## src/rtl/fsab_pkg.sv

```systemverilog
// Shared field widths, mode encodings, capacity defaults and payload types.
package fsab_pkg;

  localparam int unsigned DID_W   = 4;
  localparam int unsigned ADDR_W  = 31;
  localparam int unsigned LEN_W   = 4;
  localparam int unsigned DATA_W  = 64;
  localparam int unsigned MASK_W  = 8;

  localparam int unsigned CREDITS = 4;
  localparam int unsigned MAXLEN  = 8;

  localparam logic MODE_READ  = 1'b0;
  localparam logic MODE_WRITE = 1'b1;

  typedef struct packed {
    logic              mode;
    logic [DID_W-1:0]  did;
    logic [DID_W-1:0]  subdid;
    logic [ADDR_W-1:0] addr;
    logic [LEN_W-1:0]  len;
  } fsab_hdr_t;

  typedef struct packed {
    logic [DATA_W-1:0] data;
    logic [MASK_W-1:0] mask;
  } fsab_beat_t;

endpackage

```

## src/rtl/fsab_sync_fifo.sv

```systemverilog
// Single-clock FIFO with first-word-fall-through head and occupancy count.
module fsab_sync_fifo #(
  parameter  int unsigned WIDTH = 8,
  parameter  int unsigned DEPTH = 4,
  localparam int unsigned CNT_W = $clog2(DEPTH + 1)
) (
  input  logic             clk,
  input  logic             rst,
  input  logic             push_i,
  input  logic [WIDTH-1:0] data_i,
  input  logic             pop_i,
  output logic [WIDTH-1:0] data_o,
  output logic [CNT_W-1:0] count_o,
  output logic             full_o,
  output logic             empty_o
);

  localparam int unsigned PTR_W = (DEPTH > 1) ? $clog2(DEPTH) : 1;

  logic [WIDTH-1:0] mem_q [DEPTH];
  logic [PTR_W-1:0] wr_ptr_q, wr_ptr_d;
  logic [PTR_W-1:0] rd_ptr_q, rd_ptr_d;
  logic [CNT_W-1:0] count_q, count_d;
  logic             do_push, do_pop;

  assign full_o  = (count_q == CNT_W'(DEPTH));
  assign empty_o = (count_q == '0);
  assign count_o = count_q;
  assign data_o  = mem_q[rd_ptr_q];
  assign do_push = push_i && !full_o;
  assign do_pop  = pop_i && !empty_o;

  // Pointer wrap and occupancy update.
  always_comb begin
    wr_ptr_d = wr_ptr_q;
    rd_ptr_d = rd_ptr_q;
    if (do_push) wr_ptr_d = (wr_ptr_q == PTR_W'(DEPTH - 1)) ? '0 : wr_ptr_q + PTR_W'(1);
    if (do_pop)  rd_ptr_d = (rd_ptr_q == PTR_W'(DEPTH - 1)) ? '0 : rd_ptr_q + PTR_W'(1);
    count_d = count_q + CNT_W'(do_push) - CNT_W'(do_pop);
  end

  // Pointer and count registers.
  always_ff @(posedge clk or posedge rst) begin
    if (rst) begin
      wr_ptr_q <= '0;
      rd_ptr_q <= '0;
      count_q  <= '0;
    end else begin
      wr_ptr_q <= wr_ptr_d;
      rd_ptr_q <= rd_ptr_d;
      count_q  <= count_d;
    end
  end

  // Storage array; contents are meaningless once pointers are reset.
  always_ff @(posedge clk) begin
    if (do_push) mem_q[wr_ptr_q] <= data_i;
  end

endmodule

```

## src/rtl/fsab_arbiter_fifo.sv

```systemverilog
// Per-client request FIFO: assembles reads/writes, holds them until the
// arbiter grants the bus, then replays header and data beats in order.
module fsab_arbiter_fifo
  import fsab_pkg::*;
#(
  parameter int unsigned MYINDEX = 0,
  parameter int unsigned CREDITS = fsab_pkg::CREDITS,
  parameter int unsigned MAXLEN  = fsab_pkg::MAXLEN
) (
  input  logic              clk,
  input  logic              rst,
  input  logic              inp_valid,
  input  logic              inp_mode,
  input  logic [DID_W-1:0]  inp_did,
  input  logic [DID_W-1:0]  inp_subdid,
  input  logic [ADDR_W-1:0] inp_addr,
  input  logic [LEN_W-1:0]  inp_len,
  input  logic [DATA_W-1:0] inp_data,
  input  logic [MASK_W-1:0] inp_mask,
  output logic              inp_credit,
  output logic              out_valid,
  output logic              out_mode,
  output logic [DID_W-1:0]  out_did,
  output logic [DID_W-1:0]  out_subdid,
  output logic [ADDR_W-1:0] out_addr,
  output logic [LEN_W-1:0]  out_len,
  output logic [DATA_W-1:0] out_data,
  output logic [MASK_W-1:0] out_mask,
  output logic              empty_b,
  output logic              active,
  input  logic              start
);

  localparam int unsigned HDR_DEPTH = CREDITS;
  localparam int unsigned BT_DEPTH  = CREDITS * MAXLEN;
  localparam int unsigned HCNT_W    = $clog2(HDR_DEPTH + 1);
  localparam int unsigned BCNT_W    = $clog2(BT_DEPTH + 1);

  localparam logic [0:0] ST_IDLE  = 1'b0;
  localparam logic [0:0] ST_ISSUE = 1'b1;

  logic [0:0]  state_q, state_d;
  logic        active_q, active_d;
  logic        out_valid_q, out_valid_d;
  logic        credit_q, credit_d;
  logic        empty_b_q, empty_b_d;
  fsab_hdr_t   out_hdr_q, out_hdr_d;
  fsab_beat_t  out_beat_q, out_beat_d;
  logic [LEN_W-1:0] beat_cnt_q, beat_cnt_d;

  logic        wr_busy_q, wr_busy_d;
  logic [LEN_W-1:0] wr_cnt_q, wr_cnt_d;
  fsab_hdr_t   wr_hdr_q, wr_hdr_d;

  fsab_hdr_t   inp_hdr, hdr_push_data, hdr_head;
  fsab_beat_t  beat_in, beat_head;
  logic        hdr_push, hdr_pop, hdr_full, hdr_empty;
  logic        beat_push, beat_pop, beat_full, beat_empty;
  logic [HCNT_W-1:0] hdr_count;
  logic [BCNT_W-1:0] beat_count;
  logic        hdr_push_ok;
  logic        grant_ok;

  assign inp_hdr = '{mode: inp_mode, did: inp_did, subdid: inp_subdid,
                     addr: inp_addr, len: inp_len};
  assign beat_in = '{data: inp_data, mask: inp_mask};

  fsab_sync_fifo #(.WIDTH($bits(fsab_hdr_t)), .DEPTH(HDR_DEPTH)) u_hdr_fifo (
    .clk     (clk),
    .rst     (rst),
    .push_i  (hdr_push),
    .data_i  (hdr_push_data),
    .pop_i   (hdr_pop),
    .data_o  (hdr_head),
    .count_o (hdr_count),
    .full_o  (hdr_full),
    .empty_o (hdr_empty)
  );

  fsab_sync_fifo #(.WIDTH($bits(fsab_beat_t)), .DEPTH(BT_DEPTH)) u_beat_fifo (
    .clk     (clk),
    .rst     (rst),
    .push_i  (beat_push),
    .data_i  (beat_in),
    .pop_i   (beat_pop),
    .data_o  (beat_head),
    .count_o (beat_count),
    .full_o  (beat_full),
    .empty_o (beat_empty)
  );

  assign hdr_push_ok = hdr_push && !hdr_full;
  assign grant_ok    = (state_q == ST_IDLE) && start && empty_b_q && !active_q;

  // Input assembly: headers are staged until the last write beat arrives.
  always_comb begin
    wr_busy_d     = wr_busy_q;
    wr_cnt_d      = wr_cnt_q;
    wr_hdr_d      = wr_hdr_q;
    hdr_push      = 1'b0;
    hdr_push_data = wr_hdr_q;
    beat_push     = 1'b0;
    if (inp_valid) begin
      if (!wr_busy_q) begin
        if (inp_mode == MODE_READ) begin
          hdr_push      = 1'b1;
          hdr_push_data = inp_hdr;
        end else begin
          beat_push = 1'b1;
          if (inp_len <= LEN_W'(1)) begin
            hdr_push      = 1'b1;
            hdr_push_data = inp_hdr;
          end else begin
            wr_busy_d = 1'b1;
            wr_cnt_d  = LEN_W'(1);
            wr_hdr_d  = inp_hdr;
          end
        end
      end else begin
        beat_push = 1'b1;
        wr_cnt_d  = wr_cnt_q + LEN_W'(1);
        if ((wr_cnt_q + LEN_W'(1)) == wr_hdr_q.len) begin
          hdr_push  = 1'b1;
          wr_busy_d = 1'b0;
        end
      end
    end
  end

  // Issue FSM: latch the oldest header on grant, stream beats, return credit.
  always_comb begin
    state_d     = state_q;
    active_d    = active_q;
    out_valid_d = out_valid_q;
    out_hdr_d   = out_hdr_q;
    out_beat_d  = out_beat_q;
    beat_cnt_d  = beat_cnt_q;
    credit_d    = 1'b0;
    hdr_pop     = 1'b0;
    beat_pop    = 1'b0;
    case (state_q)
      ST_IDLE: begin
        if (grant_ok) begin
          state_d     = ST_ISSUE;
          active_d    = 1'b1;
          out_valid_d = 1'b1;
          out_hdr_d   = hdr_head;
          hdr_pop     = 1'b1;
          beat_cnt_d  = LEN_W'(1);
          if (hdr_head.mode == MODE_WRITE) begin
            out_beat_d = beat_head;
            beat_pop   = 1'b1;
          end
        end
      end
      ST_ISSUE: begin
        if (out_hdr_q.mode == MODE_READ || beat_cnt_q >= out_hdr_q.len) begin
          state_d     = ST_IDLE;
          active_d    = 1'b0;
          out_valid_d = 1'b0;
          credit_d    = 1'b1;
        end else begin
          out_beat_d = beat_head;
          beat_pop   = 1'b1;
          beat_cnt_d = beat_cnt_q + LEN_W'(1);
        end
      end
      default: state_d = ST_IDLE;
    endcase
    empty_b_d = (hdr_count + HCNT_W'(hdr_push_ok) - HCNT_W'(hdr_pop)) != '0;
  end

  // Control and output registers.
  always_ff @(posedge clk or posedge rst) begin
    if (rst) begin
      state_q     <= ST_IDLE;
      active_q    <= 1'b0;
      out_valid_q <= 1'b0;
      credit_q    <= 1'b0;
      empty_b_q   <= 1'b0;
      out_hdr_q   <= '0;
      out_beat_q  <= '0;
      beat_cnt_q  <= '0;
      wr_busy_q   <= 1'b0;
      wr_cnt_q    <= '0;
      wr_hdr_q    <= '0;
    end else begin
      state_q     <= state_d;
      active_q    <= active_d;
      out_valid_q <= out_valid_d;
      credit_q    <= credit_d;
      empty_b_q   <= empty_b_d;
      out_hdr_q   <= out_hdr_d;
      out_beat_q  <= out_beat_d;
      beat_cnt_q  <= beat_cnt_d;
      wr_busy_q   <= wr_busy_d;
      wr_cnt_q    <= wr_cnt_d;
      wr_hdr_q    <= wr_hdr_d;
    end
  end

  // Simulation-only protocol checks: overflow and storage integrity.
  always_ff @(posedge clk) begin
    if (!rst) begin
      assert (!(hdr_push && hdr_full))
        else $error("fsab_arbiter_fifo[%0d]: transaction overflow, dropped", MYINDEX);
      assert (!(beat_push && beat_full))
        else $error("fsab_arbiter_fifo[%0d]: data beat overflow, dropped", MYINDEX);
      assert (!(hdr_pop && hdr_empty))
        else $error("fsab_arbiter_fifo[%0d]: header pop while empty", MYINDEX);
      assert (!(beat_pop && beat_empty))
        else $error("fsab_arbiter_fifo[%0d]: beat pop while empty", MYINDEX);
      assert (!(grant_ok && hdr_head.mode == MODE_WRITE &&
                beat_count < BCNT_W'(hdr_head.len)))
        else $error("fsab_arbiter_fifo[%0d]: write granted without its beats", MYINDEX);
    end
  end

  assign inp_credit = credit_q;
  assign out_valid  = out_valid_q;
  assign out_mode   = out_hdr_q.mode;
  assign out_did    = out_hdr_q.did;
  assign out_subdid = out_hdr_q.subdid;
  assign out_addr   = out_hdr_q.addr;
  assign out_len    = out_hdr_q.len;
  assign out_data   = out_beat_q.data;
  assign out_mask   = out_beat_q.mask;
  assign empty_b    = empty_b_q;
  assign active     = active_q;

endmodule

```

## config.mk

```make
export PLATFORM = asap7
export DESIGN_NAME = fsab_arbiter_fifo
export DESIGN_NICKNAME = d
export VERILOG_FILES = /design/src/rtl/fsab_pkg.sv /design/src/rtl/fsab_sync_fifo.sv /design/src/rtl/fsab_arbiter_fifo.sv
export SDC_FILE = /design/constraint.sdc
export NUM_CORES = 2
export LEC_CHECK = 0
export ABC_AREA = 1
export BUFFER_PORTS_ARGS = -buffer_cell BUFx2_ASAP7_75t_R
export CAP_MARGIN = 20
export CORE_ASPECT_RATIO = 0.5
export CORE_MARGIN = 1
export CORE_UTILIZATION = 40
export CORNER = TC
export DETAILED_ROUTE_END_ITERATION = 8
export PLACE_DENSITY_LB_ADDON = 0.3
export SLEW_MARGIN = 25
export SYNTH_ARGS = -nofsm -noshare
export SYNTH_HDL_FRONTEND = slang
export SYNTH_SLANG_ARGS = --single-unit
export TNS_END_PERCENT = 100
```

## constraint.sdc

```tcl
# times in ps, capacitances in fF
create_clock -name clk -period 660 [get_ports clk]
set_input_delay 33 -clock clk [delete_from_list [all_inputs] [get_ports clk]]
set_output_delay 33 -clock clk [all_outputs]
set_load 5 [all_outputs]
```

-- Word level (Yosys, flattened, before mapping)
Memory sizes are Yosys's and may differ from the RTL's.
Index checks and enable logic that the tools add are counted.
- $add $sub $neg: 11
- mux-type cells: 46
- reduce and logical (&&, ||, !) cells: 23
- $lt $le $gt $ge: 2
- bitwise logic cells: 4
- equality and inequality tests: 12
- operator list (kind ; count):
    $mux W72 ; 3
    $mux W44 ; 4
    $pmux W72 S2 ; 1
    $mux W1 ; 25
    $mux W4 ; 5
    $add A5 B1 Y5 const B ; 2
    $eq A5 B5 Y1 const B ; 2
    $mux W5 ; 2
    $add A4 B1 Y4 const B ; 2
    $ne A2 B2 Y1 const B ; 4
    $pmux W4 S2 ; 1
    $logic_and A1 B1 Y1 ; 7
    $add A6 B1 Y6 ; 1
    $eq A6 B6 Y1 const B ; 1
    $logic_not A6 Y1 ; 1
    $pmux W1 S2 ; 3
    $reduce_and A2 Y1 ; 3
    $reduce_and A3 Y1 ; 2
    $sub A3 B1 Y3 ; 2
    $sub A6 B1 Y6 ; 1
    $logic_not A1 Y1 ; 5
    $add A2 B1 Y2 const B ; 2
    $eq A2 B2 Y1 const B ; 2
    $eq A4 B4 Y1 ; 1
    12 further kinds ; 16
- word-level logic and storage cells: 125
- register bits: 196
- memories: 2
- output and inout port bits: 120
- bits of input ports: 120
- RAM bits: 2480
- memories (memory ; depth ; width ; read ports ; clocked after memory_dff ; write ports ; line ; text):
    u_beat_fifo.mem_q ; 32 ; 72 ; 1 ; 0 ; 1 ; fsab_sync_fifo.sv:20 ; logic [WIDTH-1:0] mem_q [DEPTH];
    u_hdr_fifo.mem_q ; 4 ; 44 ; 1 ; 0 ; 1 ; fsab_sync_fifo.sv:20 ;

-- Logic depth before layout (Yosys ltp)
- word-level depth: 9
- gate-level depth with buffers: 13
- gate-level depth less buffers: 13

-- Hierarchy
Synthesis repeated with hierarchy kept, for this count alone.
- cells, all modules: 14118
- area, all modules: 1862.493 um^2
- by module, submodules not included (module ; times used ; area each (um^2) ; cells each):
    fsab_sync_fifo (u_beat_fifo) ; 1 ; 1619.386 ; 12361
    fsab_arbiter_fifo ; 1 ; 124.951 ; 903
    fsab_sync_fifo (u_hdr_fifo) ; 1 ; 118.156 ; 854

-- Least setup slack after synthesis
Ideal clock, no wire load.
- kind: register to register
- start: reg u_hdr_fifo.rd_ptr_q[0]
- end: reg u_beat_fifo.count_q[4] (netlist: u_beat_fifo.count_o[4])
- cell stages (with the launch flop): 14
- data arrival time: 391.8 ps
- path slack: 249.4 ps
- setup time: 18.9 ps
- period minus slack after synthesis: 410.6 ps
- required time: 641.1 ps
- path through: DFFASRHQNx1 > BUFx2 > INVx2 > NOR2x1 > OAI21x1 > AOI21x1 > AOI21x1 > NOR2x1 > XOR2x2 > NOR2x1 > FAx1 > INVx1 > AO32x1 > XOR2x2
- word-level cells in the longest chain between the ends: 6
- ends and longest elaborated chain (item ; line ; text):
    from (decl) ; fsab_sync_fifo.sv:22 ; logic [PTR_W-1:0] rd_ptr_q, rd_ptr_d;
    from (signal assigned) ; fsab_sync_fifo.sv:50 ; rd_ptr_q <= rd_ptr_d;
    $mem_v2 Z4 W44 ; - ;
    $mux W1 ; fsab_arbiter_fifo.sv:150 ; if (hdr_head.mode == MODE_WRITE) begin
    $mux W1 ; fsab_arbiter_fifo.sv:143 ; if (grant_ok) begin
    $pmux W1 S2 ; fsab_arbiter_fifo.sv:141 ; case (state_q)
    $logic_and A1 B1 Y1 ; fsab_sync_fifo.sv:31 ; assign do_pop = pop_i && !empty_o;
    $sub A6 B1 Y6 ; fsab_sync_fifo.sv:39 ; count_d = count_q + CNT_W'(do_push) - CNT_W'(do_pop);
    named net u_beat_fifo.count_d[4] ; fsab_sync_fifo.sv:23 ; logic [CNT_W-1:0] count_q, count_d;
    to (signal assigned) ; fsab_sync_fifo.sv:51 ; count_q <= count_d;
    to (decl) ; fsab_sync_fifo.sv:23 ;
The timed path passes the listed nets, and every way through them passes these cells.
A chain may end at the register's enable or synchronous reset.

-- Worst setup path after layout
- start: reg u_beat_fifo.count_q[1] (netlist: u_beat_fifo.count_o[1])
- end: mem u_beat_fifo.mem_q[6][12] in the netlist's numbering
- word-level cells in the longest chain between the ends: 5
- ends and longest elaborated chain (item ; line ; text):
    $eq A6 B6 Y1 ; fsab_sync_fifo.sv:26 ; assign full_o = (count_q == CNT_W'(DEPTH));
    $logic_not A1 Y1 ; fsab_sync_fifo.sv:30 ; assign do_push = push_i && !full_o;
    $logic_and A1 B1 Y1 ; fsab_sync_fifo.sv:30 ;
    $mux W1 ; fsab_sync_fifo.sv:57 ; if (do_push) mem_q[wr_ptr_q] <= data_i;
    $mux W1 (not written as such) ; fsab_sync_fifo.sv:57 ;
    to (decl) ; fsab_sync_fifo.sv:20 ;
Every way passes these cells.

==> reports/results.md <==
| Step | Metric | Value |
| --- | --- | --- |
| global routing | GR Util M3 | 23.28% |
| yosys | Summed instance area of the synthesized netlist | 1780 µm² |
| power and ir drop | Power share of the combinational group | 44.3% |
| placed design | Total cell area at the placement stage | 1761 µm² |
| route | 1st-iter DRT viols | 2567 |
| global routing | Number of global-route vias before repair | 106700 |
| die | Num rows | 174 |
| route | Number of DRC violations after detailed routing | 0 |
| setup path | Critical path data required time | 776 ps |
| cts | CTS HTree Levels | 4 |
| sta | Max Clock Freq | 1704 MHz |
| setup path | Type of the worst setup path | flip-flop to flip-flop |
| global routing | Busiest grt layer | M2 |
| power and ir drop | Pwr/cell area | 13410 nW/µm² |
| sta | Worst-case setup margin in the final layout | 73.01 ps |
| setup path | Critical Path AT | 703 ps |
| sta | Headroom to the max-slew limit | -13.42% |
| route | Detailed-route wire length per cell | 3.298 µm |
| power and ir drop | Peak supply drop | 6.531 mV |
| flow run | Maxcap violations | 0 |
| yosys | Seq/Total Area, Yosys | 44.80% |
| setup path | Critical path capture point type | flip-flop |
| route | Number of vias after detailed routing | 126200 |
| placed design | Post-DP HPWL | 27290 µm |
| cells and area | # nets final | 13880 |
| cts | Number of sinks driven by the clock tree | 2676 |
| power and ir drop | Internal power consumption | 16820 µW |
| yosys | Total number of yosys warnings | 1 |
| die | Initial Utilization | 40.19% |
| sta | Tightest hold margin | 24.77 ps |
| sta | Clock period minus final worst setup slack | 587.0 ps |
| global routing | Global-route usage over all layers | 11.60% |
| die | Die H | 49.17 µm |
| route | Via density per instance | 8.719 |
| outcome | Failing checks | slew limit |
| cells and area | Total area of multi-input combinational cells | 837.8 µm² |
| setup path | Cell-by-cell listing of the critical path | AND2x2 > AND2x4 > AO21x1 > NOR2x2 > AND3x1 > NAND2x2 > BUFx10 > NAND2x1 > OA21x2 |
| cells and area | Register area | 797.5 µm² |
| die | Die width | 96.34 µm |
| global routing | Global-route wire length before repair | 68120 µm |
| hold path | Hold crit path type | input port to async pin |
| power and ir drop | Switch Pwr | 8700 µW |
| yosys | Register bit count reported by yosys | 2676 |
| cts | Clock insertion delay at the later pin of the skew report | 136 ps |
| sta | Actual transition at the worst max-transition pin | 363.0 ps |
| yosys | Number of distinct library cell variants in the gate-level netlist after synthesis | 42 |
| cells and area | Final std cell area, no fill | 1903 µm² |
| sta | Sum Neg Setup Slack | 0 ps |
| placed design | Number of input and output port buffers inserted | 239 |
| global routing | Global Route M2 Usage | 29.46% |
| setup path | Biggest fanout along the worst timing path | 76 |
| global routing | Global Route M4 Usage | 2.474% |
| setup path | Largest delay share family, worst path | simple AND/OR/NAND/NOR gates |
| power and ir drop | Clock network fraction of design power | 17.1% |
| cells and area | Layout filler cell count | 20540 |
| cts | Quantity of gates resized following cts | 0 |
| setup path | Type of element launching the critical path | flip-flop |
| sta | Number of max-slew violations in the final report | 23 |
| sta | Final-report hold violation count | 0 |
| global routing | Grt ovf | 0 |
| yosys | Mean Syn Cell Area | 0.1333 µm² |
| route | DR pass1 iterations | 6 |
| setup path | Worst reg-to-reg setup slack | 73 ps |
| cts | Worst-path clk slew | 21 ps |
| cts | Maximum root-to-sink buffer count | 4 |
| sta | Post-route clock skew | 14.69 ps |
| die | Floorplan core area | 4429 µm² |
| cts | TritonCTS clock tree | built |
| die | Total die area | 4737 µm² |
| outcome | Status | finished with violations |
| sta | Setup-failing EPs final | 0 |
| power and ir drop | Leakage component of the power | 1.640 µW |
| placed design | Gpl congestion | 0.5612 |
| cells and area | Non-filler instance count after layout | 14480 |
| cells and area | Number of antenna cells inserted | 0 |
| sta | Setup repair after global routing missed its margin | false |
| setup path | Worst-path cell with the longest stage delay | DFFASRHQNx1_ASAP7_75t_R |
| route | Post-detailed-route count of antenna-violating nets | 0 |
| yosys | Gate count of the mapped netlist | 13360 |
| cts | Total CTS buffers | 143 |
| die | Number of ports placed on the die boundary | 240 |
| cells and area | Ratio of cells with drive above 1 in the final layout | 29.10% |
| route | Total wire length | 47750 µm |
| setup path | Buffers plus inverters on the worst setup path | 1 |
| power and ir drop | Sw frac | 34.09% |
| placed design | Post-Place Setup Slack | 123.7 ps |
| cells and area | Area delta synth->final | 6.892% |
| sta | Portion of the clock cycle consumed by the worst path in the final layout | 88.94% |
| power and ir drop | Fraction of power consumed by sequential logic | 38.6% |
| setup path | Max stage delay on crit path | 83 ps |
| placed design | Post-placement cell count | 13470 |
| cts | Root buffer cell | BUFx24_ASAP7_75t_R |
| global routing | Pin count of the biggest net entering global routing | 129 |
==> metrics by stage <==
step,util (%),total power [µW]
floorplan,-,19460
global placement,39.75,20860
detailed placement,39.76,20920
CTS,42.78,25350
global route,42.96,26220
finish,42.96,25520
==> area by class of cell <==
| cell class | instances | area share, % |
|---|---|---|
| clock buffers | 225 | 4.046 |
| tie cells | 196 | 0.4505 |
| multi-input cells | 8441 | 44.03 |
| repair buffers | 1298 | 6.143 |
| clock inverters | 25 | 0.1540 |
| inverters | 1004 | 2.331 |
| flip-flops and latches | 2676 | 41.91 |
| well taps | 612 | 0.9378 |
==> power by group through the flow <==
stage          sequential [µW]  clock [µW]  combinational (µW)
4_1_cts                   9860        4370               11100
3_3_place_gp             10000           0               10800
5_1_grt                   9950        4520               11800
2_1_floorplan             9880           0                9580
6_report                  9860        4370               11300
3_5_place_dp             10000           0               10900
==> state kept, by name, summed over array words and instances (netlist names), 5 cells and up <==
register and cells:
out_mask 8, u_hdr_fifo.mem_q 176, out_addr 31, out_data 64, u_beat_fifo.rd_ptr_q 5, u_beat_fifo.wr_ptr_q 5, u_beat_fifo.count_o 6, wr_hdr_q 44
u_beat_fifo.mem_q 2304
==> per-layer routing <==
layer  part of all wire, %  wire [µm]
M4                      11       5244
M5                     1.5        711
M3                      47      22620
M7                       0          0
M6                  0.0021          1
M2                      40      19180
==> cell usage in the layout, fill, tap and decap left out, drive strengths merged, types with 78 or more instances in the layout <==
cell / netlist / layout
TIEHI: 1 / 196
AO221: 104 / 104
AO21: 1891 / 1891
DFFHQN: 2480 / 2480
AND4: 78 / 78
AOI21: 238 / 238
INV: 1004 / 1026
NAND2: 2038 / 2038
OAI21: 347 / 347
DFFASRHQN: 196 / 196
OR3: 253 / 253
AOI221: 218 / 218
BUF: 1233 / 1523
OA22: 79 / 79
OA21: 2218 / 2218
NOR2: 686 / 686
==> worst register-to-register path, stage delays in order (launching register included) <==
cell and delay (ps):
DFFASRHQNx1_ASAP7_75t_R 83, AND2x2_ASAP7_75t_R 37, AND2x4_ASAP7_75t_R 21, AO21x1_ASAP7_75t_R 60, NOR2x2_ASAP7_75t_R 43, AND3x1_ASAP7_75t_R 74, NAND2x2_ASAP7_75t_R 22, BUFx10_ASAP7_75t_R 34
NAND2x1_ASAP7_75t_R 165, OA21x2_ASAP7_75t_R 30
==> Yosys cell counts (all sizes together) <==
cell type,n,area [µm²]
AO32,8,0.9331
AO21,1891,165.4
DFFHQN,2480,723.2
OR3,253,22.13
NAND3,4,0.6415
XNOR2,5,0.8019
AOI211,1,0.1750
DFFASRHQN,196,74.30
AND4,78,7.961
AND3,55,4.811
NOR3,6,0.9623
BUF,1233,100.9
AOI221,218,44.50
INV,1004,43.97
OA21,2218,226.4
OA22,79,11.52
OA211,67,7.815
AO22,1,0.1312
OR4,2,0.2041
OA221,2,0.4666
OAI22,67,9.769
AND2,36,3.383
AOI21,238,27.76
NAND2,2038,180.3
NOR2,686,60.24
XOR2,30,4.811
AOI22,6,0.8748
TIEHI,1,0.04374
FA,1,0.2041
OAI21,347,40.47
AO221,104,15.16
==> path summary, 6_finish.rpt <==
path	from	endpoint	cells after the start
max in group asynchronous	rst	wr_hdr_q[43]	10
worst min register to register	out_data[41]	out_data[41]	1
worst max-delay path	u_beat_fifo.count_o[1]	u_beat_fifo.mem_q[6][12]	9
min in group clk	inp_mask[6]	u_beat_fifo.mem_q[12][6]	5
worst max register to register	u_beat_fifo.count_o[1]	u_beat_fifo.mem_q[6][12]	9
worst min-delay path	rst	wr_hdr_q[26]	8
==> cell families after synthesis <==
kind of cell / count (synthesis) / synth area share [%]
and+or+nand+nor: 3158 / 15.76
AOI/OAI and AO/OA: 5247 / 30.97
other: 1 / 0.002457
DFF: 2676 / 44.80
adders and majority gates: 1 / 0.01147
xor gates and xnor gates: 35 / 0.3153
buffers and inverters: 2237 / 8.138
==> repair_timing <==
action / CTS / global route
hold buffers: 735 / 0
setup buffers: 0 / 0
endpoints found under the hold margin: 2364 / 0
Power figures use the tool's default switching activity.
